$ cat src/rtl/ifetch_prefetch_pkg.sv
// Shared constants and helpers for the instruction-fetch prefetch stage.
package ifetch_prefetch_pkg;

    localparam int unsigned XLEN_DEF     = 32;
    localparam logic [31:0] RESET_PC_DEF = 32'h0000_0000;

    typedef enum logic [1:0] {
        RSP_NONE,
        RSP_KEEP,
        RSP_DROP
    } rsp_kind_e;

    // Wide enough that MAX_OUT back-to-back redirects never alias an in-flight tag.
    function automatic int unsigned epoch_width(input int unsigned max_out);
        return $clog2(max_out + 1);
    endfunction

endpackage

$ cat src/rtl/ifetch_prefetch_fifo.sv
// Synchronous FIFO with clear and occupancy count; used for the prefetch
// buffer and for the in-flight request tag queue.
module ifetch_prefetch_fifo #(
    parameter int unsigned WIDTH = 64,
    parameter int unsigned DEPTH = 4,
    localparam int unsigned PW   = (DEPTH > 1) ? $clog2(DEPTH) : 1,
    localparam int unsigned CW   = $clog2(DEPTH + 1)
) (
    input  logic             clk,
    input  logic             reset,
    input  logic             clear,
    input  logic             push,
    input  logic [WIDTH-1:0] push_data,
    input  logic             pop,
    output logic [CW-1:0]    count,
    output logic [WIDTH-1:0] head
);

    logic [WIDTH-1:0] mem_q [DEPTH];
    logic [WIDTH-1:0] mem_d [DEPTH];
    logic [PW-1:0]    wr_ptr_q, wr_ptr_d;
    logic [PW-1:0]    rd_ptr_q, rd_ptr_d;
    logic [CW-1:0]    count_q, count_d;

    function automatic logic [PW-1:0] ptr_next(input logic [PW-1:0] p);
        return (p == PW'(DEPTH - 1)) ? '0 : p + PW'(1);
    endfunction

    always_comb begin
        mem_d    = mem_q;
        wr_ptr_d = wr_ptr_q;
        rd_ptr_d = rd_ptr_q;
        count_d  = count_q;
        if (clear) begin
            wr_ptr_d = '0;
            rd_ptr_d = '0;
            count_d  = '0;
        end else begin
            if (push) begin
                mem_d[wr_ptr_q] = push_data;
                wr_ptr_d        = ptr_next(wr_ptr_q);
            end
            if (pop) begin
                rd_ptr_d = ptr_next(rd_ptr_q);
            end
            count_d = count_q + CW'(push) - CW'(pop);
        end
    end

    always_ff @(posedge clk or negedge reset) begin
        if (!reset) begin
            mem_q    <= '{default: '0};
            wr_ptr_q <= '0;
            rd_ptr_q <= '0;
            count_q  <= '0;
        end else begin
            mem_q    <= mem_d;
            wr_ptr_q <= wr_ptr_d;
            rd_ptr_q <= rd_ptr_d;
            count_q  <= count_d;
        end
    end

    assign count = count_q;
    assign head  = mem_q[rd_ptr_q];

endmodule

$ cat src/rtl/ifetch_prefetch.sv
// Fetch stage: credit-limited request issue, epoch-tagged in-order responses,
// DEPTH-entry prefetch FIFO toward decode. Define IFETCH_PERF_CNT_EN for perf counters.
module ifetch_prefetch
    import ifetch_prefetch_pkg::*;
#(
    parameter int unsigned      XLEN     = XLEN_DEF,
    parameter int unsigned      DEPTH    = 4,
    parameter int unsigned      MAX_OUT  = 2,
    parameter logic [XLEN-1:0]  RESET_PC = XLEN'(RESET_PC_DEF)
) (
    input  logic            clk,
    input  logic            reset,
    input  logic [XLEN-1:0] pc_jump_i,
    input  logic            pc_jump_en_i,
    output logic            imem_req_valid,
    input  logic            imem_req_ready,
    output logic [XLEN-1:0] imem_req_addr,
    input  logic            imem_rsp_valid,
    input  logic [XLEN-1:0] imem_rsp_data,
    output logic            instr_valid_o,
    input  logic            instr_ready_i,
    output logic [XLEN-1:0] instr_o,
    output logic [XLEN-1:0] pc_out
`ifdef IFETCH_PERF_CNT_EN
    ,
    output logic [31:0]     perf_fetch_o,
    output logic [31:0]     perf_flush_o
`endif
);

    localparam int unsigned EW  = epoch_width(MAX_OUT);
    localparam int unsigned FCW = $clog2(DEPTH + 1);
    localparam int unsigned OCW = $clog2(MAX_OUT + 1);

    logic [XLEN-1:0]      fetch_pc_q, fetch_pc_d;
    logic [EW-1:0]        epoch_q, epoch_d;
    logic [FCW-1:0]       fifo_count;
    logic [OCW-1:0]       outstanding;
    logic [2*XLEN-1:0]    fifo_head;
    logic [XLEN+EW-1:0]   tag_head;
    logic                 req_fire, rsp_take, fifo_push, fifo_pop;
    rsp_kind_e            rsp_kind;

    always_comb begin
        imem_req_valid = reset
                       && ((32'(fifo_count) + 32'(outstanding)) < DEPTH)
                       && (32'(outstanding) < MAX_OUT)
                       && !pc_jump_en_i;
        req_fire  = imem_req_valid && imem_req_ready;
        rsp_take  = imem_rsp_valid && (outstanding != '0);
        rsp_kind  = RSP_NONE;
        if (rsp_take) begin
            rsp_kind = (tag_head[EW-1:0] == epoch_q) ? RSP_KEEP : RSP_DROP;
        end
        // A redirect clears the FIFO, so a same-cycle current-epoch response is lost too.
        fifo_push = (rsp_kind == RSP_KEEP) && !pc_jump_en_i;
        fifo_pop  = instr_valid_o && instr_ready_i;

        fetch_pc_d = fetch_pc_q;
        epoch_d    = epoch_q;
        if (pc_jump_en_i) begin
            fetch_pc_d = {pc_jump_i[XLEN-1:2], 2'b00};
            epoch_d    = epoch_q + EW'(1);
        end else if (req_fire) begin
            fetch_pc_d = fetch_pc_q + XLEN'(4);
        end
    end

    always_ff @(posedge clk or negedge reset) begin
        if (!reset) begin
            fetch_pc_q <= RESET_PC;
            epoch_q    <= '0;
        end else begin
            fetch_pc_q <= fetch_pc_d;
            epoch_q    <= epoch_d;
        end
    end

    ifetch_prefetch_fifo #(.WIDTH(XLEN + EW), .DEPTH(MAX_OUT)) u_tag_q (
        .clk       (clk),
        .reset     (reset),
        .clear     (1'b0),
        .push      (req_fire),
        .push_data ({fetch_pc_q, epoch_q}),
        .pop       (rsp_take),
        .count     (outstanding),
        .head      (tag_head)
    );

    ifetch_prefetch_fifo #(.WIDTH(2 * XLEN), .DEPTH(DEPTH)) u_instr_q (
        .clk       (clk),
        .reset     (reset),
        .clear     (pc_jump_en_i),
        .push      (fifo_push),
        .push_data ({tag_head[XLEN+EW-1:EW], imem_rsp_data}),
        .pop       (fifo_pop),
        .count     (fifo_count),
        .head      (fifo_head)
    );

    assign imem_req_addr = fetch_pc_q;
    assign instr_valid_o = (fifo_count != '0);
    assign instr_o       = instr_valid_o ? fifo_head[XLEN-1:0]      : '0;
    assign pc_out        = instr_valid_o ? fifo_head[2*XLEN-1:XLEN] : '0;

    a_rsp_needs_outstanding: assert property (
        @(posedge clk) disable iff (!reset) !(imem_rsp_valid && (outstanding == '0)));

`ifdef IFETCH_PERF_CNT_EN
    logic [31:0] perf_fetch_q, perf_fetch_d;
    logic [31:0] perf_flush_q, perf_flush_d;
    logic [32:0] fetch_sum, flush_sum;

    always_comb begin
        fetch_sum    = {1'b0, perf_fetch_q} + 33'(fifo_pop);
        flush_sum    = {1'b0, perf_flush_q} + 33'(pc_jump_en_i) + 33'(rsp_kind == RSP_DROP);
        perf_fetch_d = fetch_sum[32] ? '1 : fetch_sum[31:0];
        perf_flush_d = flush_sum[32] ? '1 : flush_sum[31:0];
    end

    always_ff @(posedge clk or negedge reset) begin
        if (!reset) begin
            perf_fetch_q <= '0;
            perf_flush_q <= '0;
        end else begin
            perf_fetch_q <= perf_fetch_d;
            perf_flush_q <= perf_flush_d;
        end
    end

    assign perf_fetch_o = perf_fetch_q;
    assign perf_flush_o = perf_flush_q;
`else
    // Without counters, stale responses are still discarded via rsp_kind.
`endif

endmodule
$ cat config.mk
export PLATFORM = ihp-sg13g2
export DESIGN_NAME = ifetch_prefetch
export DESIGN_NICKNAME = d
export VERILOG_FILES = /design/src/rtl/ifetch_prefetch_pkg.sv /design/src/rtl/ifetch_prefetch_fifo.sv /design/src/rtl/ifetch_prefetch.sv
export SDC_FILE = /design/constraint.sdc
export NUM_CORES = 1
export LEC_CHECK = 0
export ABC_AREA = 1
export BUFFER_PORTS_ARGS = -buffer_cell sg13g2_buf_2
export CORE_ASPECT_RATIO = 0.6
export CORE_MARGIN = 30
export CORE_UTILIZATION = 50
export DETAILED_ROUTE_END_ITERATION = 10
export GPL_ROUTABILITY_DRIVEN = 0
export GPL_TIMING_DRIVEN = 0
export MAX_ROUTING_LAYER = Metal4
export PLACE_DENSITY = 0.71
export SLEW_MARGIN = 20
export SYNTH_ARGS = -nofsm -noshare
export SYNTH_HDL_FRONTEND = slang
export SYNTH_SLANG_ARGS = --single-unit
$ cat constraint.sdc
create_clock -name clk -period 5 [get_ports clk]
set_input_delay 1 -clock clk [delete_from_list [all_inputs] [get_ports clk]]
set_output_delay 1 -clock clk [all_outputs]
set_load 0.02 [all_outputs]
==> results of run 1 <==
[registers in the layout, indices dropped and copies added, names as in the netlist]
signal and cells:
epoch_q 2, imem_req_addr 30, u_instr_q.count 3, u_instr_q.mem_q 248, u_instr_q.rd_ptr_q 2, u_instr_q.wr_ptr_q 2
u_tag_q.count 2, u_tag_q.mem_q 64, u_tag_q.rd_ptr_q 1, u_tag_q.wr_ptr_q 1
[power breakdown]
part | internal [uW] | switching, uW
logic | 864 | 1510
clock network | 1690 | 862
registers | 4700 | 236
total | 7250 | 2610
[metrics by stage]
stage / area [um^2] / utilization
after floorplan: 30200 / -
after global placement: 31600 / 0.529
after detailed placement: 33000 / 0.552
after CTS: 35600 / 0.596
after global routing: 35600 / 0.596
final: 35600 / 0.596
[cell usage in the layout, fill, tap and decap left out]
cell type  netlist  routed
o21ai_1        279     279
buf_16           0      58
inv_2            6       6
nor3_2           5       5
nand3b_1         1       1
buf_8            3       3
a221oi_1         1       1
nand4_1          5       5
nand3_1         54      54
and2_1           1       1
nor2b_1          1       1
nand2b_1        72      72
mux2_1          90      90
buf_2            0     161
a21oi_1        256     256
nand2_1        206     206
nor3_1           6       6
buf_4            3       3
nor4_1           2       2
buf_1          132     320
and3_1           1       1
tielo            1       4
a22oi_1         25      25
dfrbpq_1       355     355
xnor2_1         15      15
xor2_1           1       1
inv_1          169     169
nor2_1         113     113
[final timing paths]
kind                                    from                   end  slack [ns]  cells past startpoint
min in group asynchronous              reset   u_instr_q.mem_q[46]        1.30                      3
max                                    reset     u_tag_q.mem_q[48]        1.27                     18
max reg2reg                 imem_req_addr[2]     imem_req_addr[28]        1.97                     18
max in group asynchronous              reset  u_instr_q.mem_q[230]        3.04                      5
min reg2reg                u_tag_q.mem_q[67]     u_tag_q.mem_q[67]        0.29                      2
min                        u_tag_q.mem_q[67]     u_tag_q.mem_q[67]        0.29                      2
[per-layer routing]
layer / global-route usage / vias up / share of wire
Metal1: - / 7096 / -
Metal2: 0.233 / 6959 / 0.47
Metal3: 0.187 / 436 / 0.49
Metal4: 0.00222 / 0 / 0.031
Metal5: - / - / 0
[cell type report]
type	count	area, um^2	share of cell area
clock buffers	58	2630	0.0738
plain buffers	138	1070	0.0301
multi-input cells	1134	10700	0.301
tie cells	4	29.0	0.000815
repair buffers	349	2830	0.0793
inverters	175	963	0.0270
flip-flops and latches	355	17400	0.488
[worst min-delay path, delay by kind of cell (launching register included)]
kind / cells / cell delay, ns
AND/OR/NAND/NOR: 1 / 0.04
AO/OA/AOI/OAI: 1 / 0.04
flip-flops: 1 / 0.17
[kinds of logic (layout without fill, tap and decap cells)]
family                 count (synthesis)  in the layout  synth area share
buffers and inverters                313            720            0.0675
AO/OA/AOI/OAI                        561            561             0.170
AND/OR/NAND/NOR                      467            467             0.123
other                                  1              4          0.000241
XOR/XNOR                              16             16           0.00770
multiplexers                          90             90            0.0542
flip-flops                           355            355             0.577
==> results.sh, run 1 <==
export IMPL_ys_seq_elements=355
export IMPL_drt_iter0_markers=885
export IMPL_crit_type="input port to flop"
export IMPL_n_tap_cell=0
export IMPL_final_net_count=2281
export IMPL_syn_instance_count=1803
export IMPL_start_util=0.504
export IMPL_clockRootBuffer="buf_16"
export IMPL_status="finished, final reports clean"
export IMPL_ys_seq_area_frac=0.577
export IMPL_slowest_stage="buf_1"
export IMPL_wl_metal2_mm=36.5
export IMPL_fin_ws_ns=1.27
export IMPL_avgRoutedWirePerCell_um=34.7
export IMPL_synth_top_area_cell="dfrbpq_1"
export IMPL_finalPower_uw=9870
export IMPL_fill_cells=3075
export IMPL_grt_pass1_wl_mm=115
export IMPL_fmax_mhz=268
export IMPL_grt_pass1_vias=15200
export IMPL_synth_commonest_cells="dfrbpq_1 (355), o21ai_1 (279), a21oi_1 (256)"
export IMPL_cts_tree="done"
export IMPL_hold_slack_ns=0.285
export IMPL_slowest_delay_ns=0.26
export IMPL_critPathMostFrequentCell="buf_1"
export IMPL_clock_latency_ns=0.28
export IMPL_power_density_nw_per_um2=277
export IMPL_cts_sinks=355
export IMPL_p_leak_uw=1.74
export IMPL_clkTransAtPathRegs_ns=0.03
export IMPL_cts_resized=0
export IMPL_synth_area_per_cell_um2=16.7
export IMPL_drv_slew=0
export IMPL_fin_cells=2213
export IMPL_first_pass_iters=5
export IMPL_drive_above_1_share=0.107
export IMPL_slew_headroom=0.856
export IMPL_yosysMostFrequentCell="dfrbpq_1"
export IMPL_critPathCaptureType="flop"
export IMPL_crit_fanout=8
export IMPL_area_delta_synth_final_pct=18.2
export IMPL_fin_crit_ns=3.73
export IMPL_fin_skew_ns=0.00957
export IMPL_cts_setup_buffers=0
export IMPL_wl_metal4_mm=2.42
export IMPL_finalCritPeriodShare=0.745
export IMPL_startpoint_type="input port"
export IMPL_ys_flop_type="dfrbpq_1"
export IMPL_grt_max_degree=11
export IMPL_via_count=14500
export IMPL_tightest_slew_ns=0.362
export IMPL_ant_nets=0
export IMPL_dp_hpwl_mm=61.0
export IMPL_final_setup_tns_ns=0
export IMPL_fp_dieH_um=250
export IMPL_dr_wl_metal3_mm=37.9
export IMPL_cts_buffers=54
export IMPL_gr_usage_all_layers=0.145
export IMPL_cp_arrival_ns=3.86
export IMPL_route_detailed_drc=0
export IMPL_cts_hold_buf=0
export IMPL_placed_cells=2154
export IMPL_critPathBufInv=13
export IMPL_wirelength_mm=76.8
export IMPL_vdd_drop_max_uv=4140
export IMPL_antenna_found_initial=0
export IMPL_dp_slack_ns=1.06
export IMPL_yosys_warnings=1
export IMPL_maxCapViolCount=0
export IMPL_synth_cell_types=26
export IMPL_gr_total_overflow=0
export IMPL_finalHoldViolations=0
export IMPL_pin_count=168
export IMPL_design_die_area_um2=94300
export IMPL_viasPerCell=6.55
export IMPL_diodes=0
export IMPL_cp_cell_sequence="buf_2, buf_1, buf_1, buf_1, nand2b_1, nor4_1, nand2_1, buf_1, buf_1, inv_1, buf_1, buf_1, nand2b_1, buf_1, buf_1, buf_1, buf_1, o21ai_1"
export IMPL_rows=50
export IMPL_critPathTopFamily="buffers and inverters"
export IMPL_yosysTopAreaCellShare=0.577
export IMPL_clock_path_buffers=3
export IMPL_worstPathRequired_ns=5.13
export IMPL_hp_class="flop to flop"
export IMPL_cts_htree_levels=3
export IMPL_synthTopCellsByArea="dfrbpq_1 (58%), o21ai_1 (8.4%), a21oi_1 (7.7%)"
export IMPL_chipWidth_um=377
export IMPL_drv_fanout=0
export IMPL_core_region_area_um2=59800
export IMPL_syn_area_um2=30200
export IMPL_setup_viol=0
export IMPL_portBuffers=161
export IMPL_rsz0062_at_grt="no"
Note: power is estimated with default switching activity, not from simulation.
==> inputs of run 2 (changes only) <==
--- a/config.mk
+++ b/config.mk
@@ -5,7 +5,7 @@
 export SDC_FILE = /design/constraint.sdc
 export NUM_CORES = 1
 export LEC_CHECK = 0
-export ABC_AREA = 1
+export ABC_AREA = 0
 export BUFFER_PORTS_ARGS = -buffer_cell sg13g2_buf_2
 export CORE_ASPECT_RATIO = 0.6
 export CORE_MARGIN = 30
@@ -14,7 +14,7 @@
 export GPL_ROUTABILITY_DRIVEN = 0
 export GPL_TIMING_DRIVEN = 0
 export MAX_ROUTING_LAYER = Metal4
-export PLACE_DENSITY = 0.71
+export PLACE_DENSITY = 0.74
 export SLEW_MARGIN = 20
 export SYNTH_ARGS = -nofsm -noshare
 export SYNTH_HDL_FRONTEND = slang
==> constraint.sdc (replaced) <==
create_clock -name clk -period 3.26 [get_ports clk]
set_input_delay 0.652 -clock clk [delete_from_list [all_inputs] [get_ports clk]]
set_output_delay 0.652 -clock clk [all_outputs]
set_load 0.02 [all_outputs]
==> run 2 against run 1 <==
Compared with the run above:
- cell count fell by 23%
- via count fell by 20%
- sequential share of layout area rose by 0.28 points
- clock skew fell by 0.0031 ns
- wire length fell by 13%
- sequential power rose by 47%
- sequential cell count did not move
- synthesized cell count fell by 26%
- cell area fell by 0.57%
- global-route usage fell by 1.9 points
- die area rose by 0.22%
- critical endpoint is now pc_out[12]
- largest cell class unchanged
==> results.sh, run 2 <==
export IMPL_fp_dieH_um=250
export IMPL_worstPathRequired_ns=2.61
export IMPL_cts_resized=0
export IMPL_gr_total_overflow=0
export IMPL_critPathTopFamily="buffers and inverters"
export IMPL_setup_viol=0
export IMPL_p_leak_uw=1.80
export IMPL_finalCritPeriodShare=0.896
export IMPL_top_register="u_instr_q.mem_q"
export IMPL_route_detailed_drc=0
export IMPL_design_die_area_um2=94500
export IMPL_grt_pass1_wl_mm=98.9
export IMPL_yosysTopAreaCellShare=0.575
export IMPL_ant_nets=0
export IMPL_clock_latency_ns=0.28
export IMPL_critPathMostFrequentCell="buf_1"
export IMPL_cp_startpoint="u_instr_q.rd_ptr_q[0]"
export IMPL_final_common_cell="dfrbpq_1"
export IMPL_drive_above_1_share=0.174
export IMPL_drv_slew=0
export IMPL_cp_cell_sequence="buf_1, buf_1, buf_2, buf_1, mux4_1, and2_1, buf_2"
export IMPL_r2r_start="u_tag_q.rd_ptr_q"
export IMPL_fmax_mhz=342
export IMPL_final_util=0.592
export IMPL_fin_skew_ns=0.00644
export IMPL_cts_hold_buf=0
export IMPL_largest_register_ffs=248
export IMPL_viasPerCell=6.74
export IMPL_synth_area_per_cell_um2=22.5
export IMPL_first_pass_iters=5
export IMPL_cp_arrival_ns=2.27
export IMPL_n_tap_cell=0
export IMPL_hp_class="flop to flop"
export IMPL_status="finished, final reports clean"
export IMPL_pin_count=168
export IMPL_final_cell_mix="dfrbpq_1 (355), buf_1 (195), buf_2 (191), mux2_1 (188), o21ai_1 (160)"
export IMPL_clock_path_buffers=3
export IMPL_dp_hpwl_mm=52.2
export IMPL_maxCapViolCount=0
export IMPL_wirelength_mm=67.0
export IMPL_critPathCaptureType="primary output"
export IMPL_min_delay_start="u_instr_q.mem_q[177]"
export IMPL_grt_pass1_vias=12500
export IMPL_chipWidth_um=377
export IMPL_cts_buffers=54
export IMPL_drt_iter0_markers=648
export IMPL_crit_type="flop to primary output"
export IMPL_power_density_nw_per_um2=374
export IMPL_avgRoutedWirePerCell_um=39.1
export IMPL_synth_cell_types=33
export IMPL_synth_top_area_cell="dfrbpq_1"
export IMPL_vdd_drop_max_uv=9300
export IMPL_portBuffers=160
export IMPL_area_delta_synth_final_pct=17.2
export IMPL_ys_seq_area_frac=0.575
export IMPL_synth_commonest_cells="dfrbpq_1 (355), mux2_1 (188), o21ai_1 (160)"
export IMPL_yosys_warnings=1
export IMPL_drv_fanout=0
export IMPL_grt_max_degree=9
export IMPL_fin_crit_ns=2.92
export IMPL_core_region_area_um2=59900
export IMPL_antenna_found_initial=0
export IMPL_diodes=0
export IMPL_via_count=11500
export IMPL_fill_cells=2892
export IMPL_crit_fanout=8
export IMPL_syn_area_um2=30200
export IMPL_fin_cells=1712
export IMPL_tightest_slew_ns=0.518
export IMPL_dr_wl_metal3_mm=32.6
export IMPL_cts_sinks=355
export IMPL_syn_instance_count=1341
export IMPL_ys_seq_elements=355
export IMPL_synthTopCellsByArea="dfrbpq_1 (58%), mux2_1 (11%), mux4_1 (7.8%)"
export IMPL_placed_cells=1654
export IMPL_rows=50
export IMPL_finalHoldViolations=0
export IMPL_critPathBufInv=5
export IMPL_hold_slack_ns=0.282
export IMPL_wl_metal2_mm=33.6
export IMPL_slew_headroom=0.793
export IMPL_slowest_delay_ns=0.44
export IMPL_cts_tree="done"
export IMPL_wl_metal4_um=765
export IMPL_start_util=0.505
export IMPL_clkTransAtPathRegs_ns=0.02
export IMPL_gr_usage_all_layers=0.126
export IMPL_cts_setup_buffers=0
export IMPL_cts_htree_levels=3
export IMPL_ys_flop_type="dfrbpq_1"
export IMPL_clockRootBuffer="buf_16"
export IMPL_startpoint_type="flop"
export IMPL_yosysMostFrequentCell="dfrbpq_1"
export IMPL_rsz0062_at_grt="no"
export IMPL_final_net_count=1780
export IMPL_slowest_stage="buf_1"
-- run 2: final timing paths --
kind | endpoint | slack (ns) | cells past startpoint
max | pc_out[12] | 0.34 | 7
min | u_instr_q.mem_q[177] | 0.28 | 2
max reg2reg | u_instr_q.mem_q[87] | 0.91 | 11
min reg2reg | u_instr_q.mem_q[177] | 0.28 | 2
max in group asynchronous | u_instr_q.mem_q[115] | 1.50 | 6
min in group asynchronous | u_tag_q.mem_q[60] | 0.97 | 3
-- run 2: worst min-delay path: stages, from the launching register on --
cell	delay (ns)
dfrbpq_1	0.17
nand2_1	0.04
o21ai_1	0.04
-- run 2: report_power, final --
part / internal (uW) / switching, uW / total [uW]
sequential: 6990 / 289 / 7280
clock: 2590 / 1310 / 3890
combinational: 1030 / 1040 / 2080
total: 10600 / 2640 / 13200
-- run 2: kinds of logic after synthesis --
kind of cell / count (synthesis) / synth area share
xor gates and xnor gates: 23 / 0.0110
muxes: 250 / 0.191
and+or+nand+nor: 358 / 0.101
DFF: 355 / 0.575
buffers and inverters: 138 / 0.0552
AOI/OAI and AO/OA: 216 / 0.0662
other: 1 / 0.000240
-- run 2: per-stage QoR --
stage	setup TNS (ns)	instance area [um^2]	setup WS, ns	total power, uW
final	0	35400	0.339	13200
after CTS	0	35400	0.313	13200
after floorplan	0	30300	1.58	8650
after global routing	0	35400	0.226	13600
after global placement	-862.44	31700	-2.26	9290
after detailed placement	0	32800	0.150	9370
-- run 2: layout make-up --
| cell class | instances | area [um^2] | area share |
|---|---|---|---|
| clock buffer | 58 | 2630 | 0.0743 |
| buffer | 122 | 1580 | 0.0447 |
| tie | 4 | 29.0 | 0.000819 |
| multi-input combinational | 847 | 11200 | 0.315 |
| sequential | 355 | 17400 | 0.491 |
| timing repair buffer | 310 | 2540 | 0.0717 |
| inverter | 16 | 87.1 | 0.00246 |
-- run 2: layer usage --
metal / global-route usage / vias to the layer above / share of wire
Metal2: 0.206 / 5570 / 0.50
Metal3: 0.161 / 173 / 0.49
Metal5: - / - / 0
Metal1: - / 5796 / -
Metal4: 0.000181 / 0 / 0.011
==> inputs of run 3 (changes only) <==
--- a/config.mk
+++ b/config.mk
@@ -7,7 +7,7 @@
 export LEC_CHECK = 0
 export ABC_AREA = 0
 export BUFFER_PORTS_ARGS = -buffer_cell sg13g2_buf_2
-export CORE_ASPECT_RATIO = 0.6
+export CORE_ASPECT_RATIO = 1.5
 export CORE_MARGIN = 30
 export CORE_UTILIZATION = 50
 export DETAILED_ROUTE_END_ITERATION = 10
==> run 3 against run 2 <==
Compared with the run above:
- utilization increased by 0.11 points
- wire length decreased by 4.5%
- via count increased by 1.7%
- worst hold slack about the same
- sequential cell count unchanged
- cell area about the same
- die area decreased by 0.38%
- worst setup slack improved by 0.16 ns
- clock skew about the same
==> results.sh, run 3 (same netlist as run 2, synthesis figures left out) <==
export IMPL_status="finished, final reports clean"
export IMPL_area_delta_synth_final_pct=17.2
export IMPL_dp_slack_ns=0.247
export IMPL_power_density_nw_per_um2=372
export IMPL_wirelength_mm=64.0
export IMPL_crit_fanout=8
export IMPL_grt_pass1_wl_mm=96.0
export IMPL_pin_count=168
export IMPL_ant_nets=0
export IMPL_top_register="u_instr_q.mem_q"
export IMPL_drive_above_1_share=0.174
export IMPL_fin_crit_ns=2.76
export IMPL_slew_headroom=0.813
export IMPL_fill_cells=2866
export IMPL_cts_buffers=54
export IMPL_hold_slack_ns=0.281
export IMPL_min_delay_start="u_instr_q.mem_q[121]"
export IMPL_cts_htree_levels=3
export IMPL_cts_sinks=355
export IMPL_cts_tree="done"
export IMPL_rows=79
export IMPL_drt_iter0_markers=649
export IMPL_drv_slew=0
export IMPL_start_util=0.506
export IMPL_worstPathRequired_ns=2.61
export IMPL_route_detailed_drc=0
export IMPL_startpoint_type="flop"
export IMPL_diodes=0
export IMPL_design_die_area_um2=94200
export IMPL_dp_hpwl_mm=49.8
export IMPL_maxCapViolCount=0
export IMPL_clock_latency_ns=0.28
export IMPL_chipWidth_um=261
export IMPL_clkTransAtPathRegs_ns=0.02
export IMPL_final_util=0.593
export IMPL_clockRootBuffer="buf_16"
export IMPL_final_common_cell="dfrbpq_1"
export IMPL_setup_viol=0
export IMPL_critPathCaptureType="primary output"
export IMPL_final_cell_mix="dfrbpq_1 (355), buf_1 (196), buf_2 (191), mux2_1 (188), o21ai_1 (160)"
export IMPL_grt_max_degree=9
export IMPL_finalCritPeriodShare=0.848
export IMPL_cts_setup_buffers=0
export IMPL_viasPerCell=6.85
export IMPL_fp_dieH_um=361
export IMPL_fmax_mhz=362
export IMPL_rsz0062_at_grt="no"
export IMPL_tightest_slew_ns=0.470
export IMPL_r2r_start="u_tag_q.rd_ptr_q"
export IMPL_clock_path_buffers=3
export IMPL_n_tap_cell=0
export IMPL_grt_pass1_vias=12700
export IMPL_finalHoldViolations=0
export IMPL_final_net_count=1781
export IMPL_placed_cells=1655
export IMPL_cp_startpoint="u_instr_q.rd_ptr_q[0]"
export IMPL_gr_total_overflow=0
export IMPL_fin_skew_ns=0.00674
export IMPL_drv_fanout=0
export IMPL_antenna_found_initial=0
export IMPL_avgRoutedWirePerCell_um=37.4
export IMPL_gr_usage_all_layers=0.121
export IMPL_fin_ws_ns=0.495
export IMPL_cts_hold_buf=0
export IMPL_first_pass_iters=4
export IMPL_cp_arrival_ns=2.11
export IMPL_p_leak_uw=1.80
export IMPL_hp_class="flop to flop"
export IMPL_crit_type="flop to primary output"
export IMPL_vdd_drop_max_uv=6270
export IMPL_core_region_area_um2=59800
export IMPL_portBuffers=160
export IMPL_fin_cells=1713
export IMPL_cts_resized=0
export IMPL_largest_register_ffs=248
export IMPL_via_count=11700
## run 3: cell types whose count changed in the layout (fill, tap and decap cells not counted)
cell / previous run / this run
buf_1: 195 / 196
## run 3: path summary, 6_finish.rpt
check / endpoint / slack, ns / cells after the start
setup / recovery: pc_out[16] / 0.50 / 7
hold / removal: u_instr_q.mem_q[121] / 0.28 / 2
setup reg to reg: u_instr_q.mem_q[13] / 0.91 / 11
hold reg to reg: u_instr_q.mem_q[121] / 0.28 / 2
max in group asynchronous: u_instr_q.mem_q[140] / 1.64 / 6
min in group asynchronous: u_instr_q.wr_ptr_q[0] / 0.93 / 3
## run 3: critical path, cell delays in order (launching register included)
cell and delay (ns):
dfrbpq_1 0.17, buf_1 0.17, buf_1 0.33, buf_2 0.21, buf_1 0.38, mux4_1 0.34
and2_1 0.12, buf_2 0.11
## run 3: cell type report
class | count | area (um^2) | area share
inverter | 16 | 87.1 | 0.00246
clock buffer | 58 | 2630 | 0.0742
multi-input combinational | 847 | 11200 | 0.315
buffer | 122 | 1580 | 0.0446
tie | 4 | 29.0 | 0.000819
sequential | 355 | 17400 | 0.491
timing repair buffer | 311 | 2550 | 0.0719
## run 3: metrics by stage
step	setup TNS [ns]	area (um^2)	total power [uW]
global placement	-822.03	31700	9240
global route	0	35400	13600
floorplan	0	30300	8650
finish	0	35400	13200
detailed placement	0	32800	9330
CTS	0	35400	13200
## run 3: where the power goes
part,total [uW],switching [uW],internal (uW)
sequential,7270,279,6990
clock,3880,1300,2580
combinational,2020,983,1030
total,13200,2560,10600
## run 3: metal layers
| layer | up-vias | wire length [um] | part of all wire | track usage |
|---|---|---|---|---|
| Metal4 | 0 | 2370 | 0.037 | 0.00558 |
| Metal2 | 5654 | 33500 | 0.52 | 0.216 |
| Metal5 | - | 0 | 0 | - |
| Metal1 | 5823 | - | - | - |
| Metal3 | 259 | 28100 | 0.44 | 0.136 |
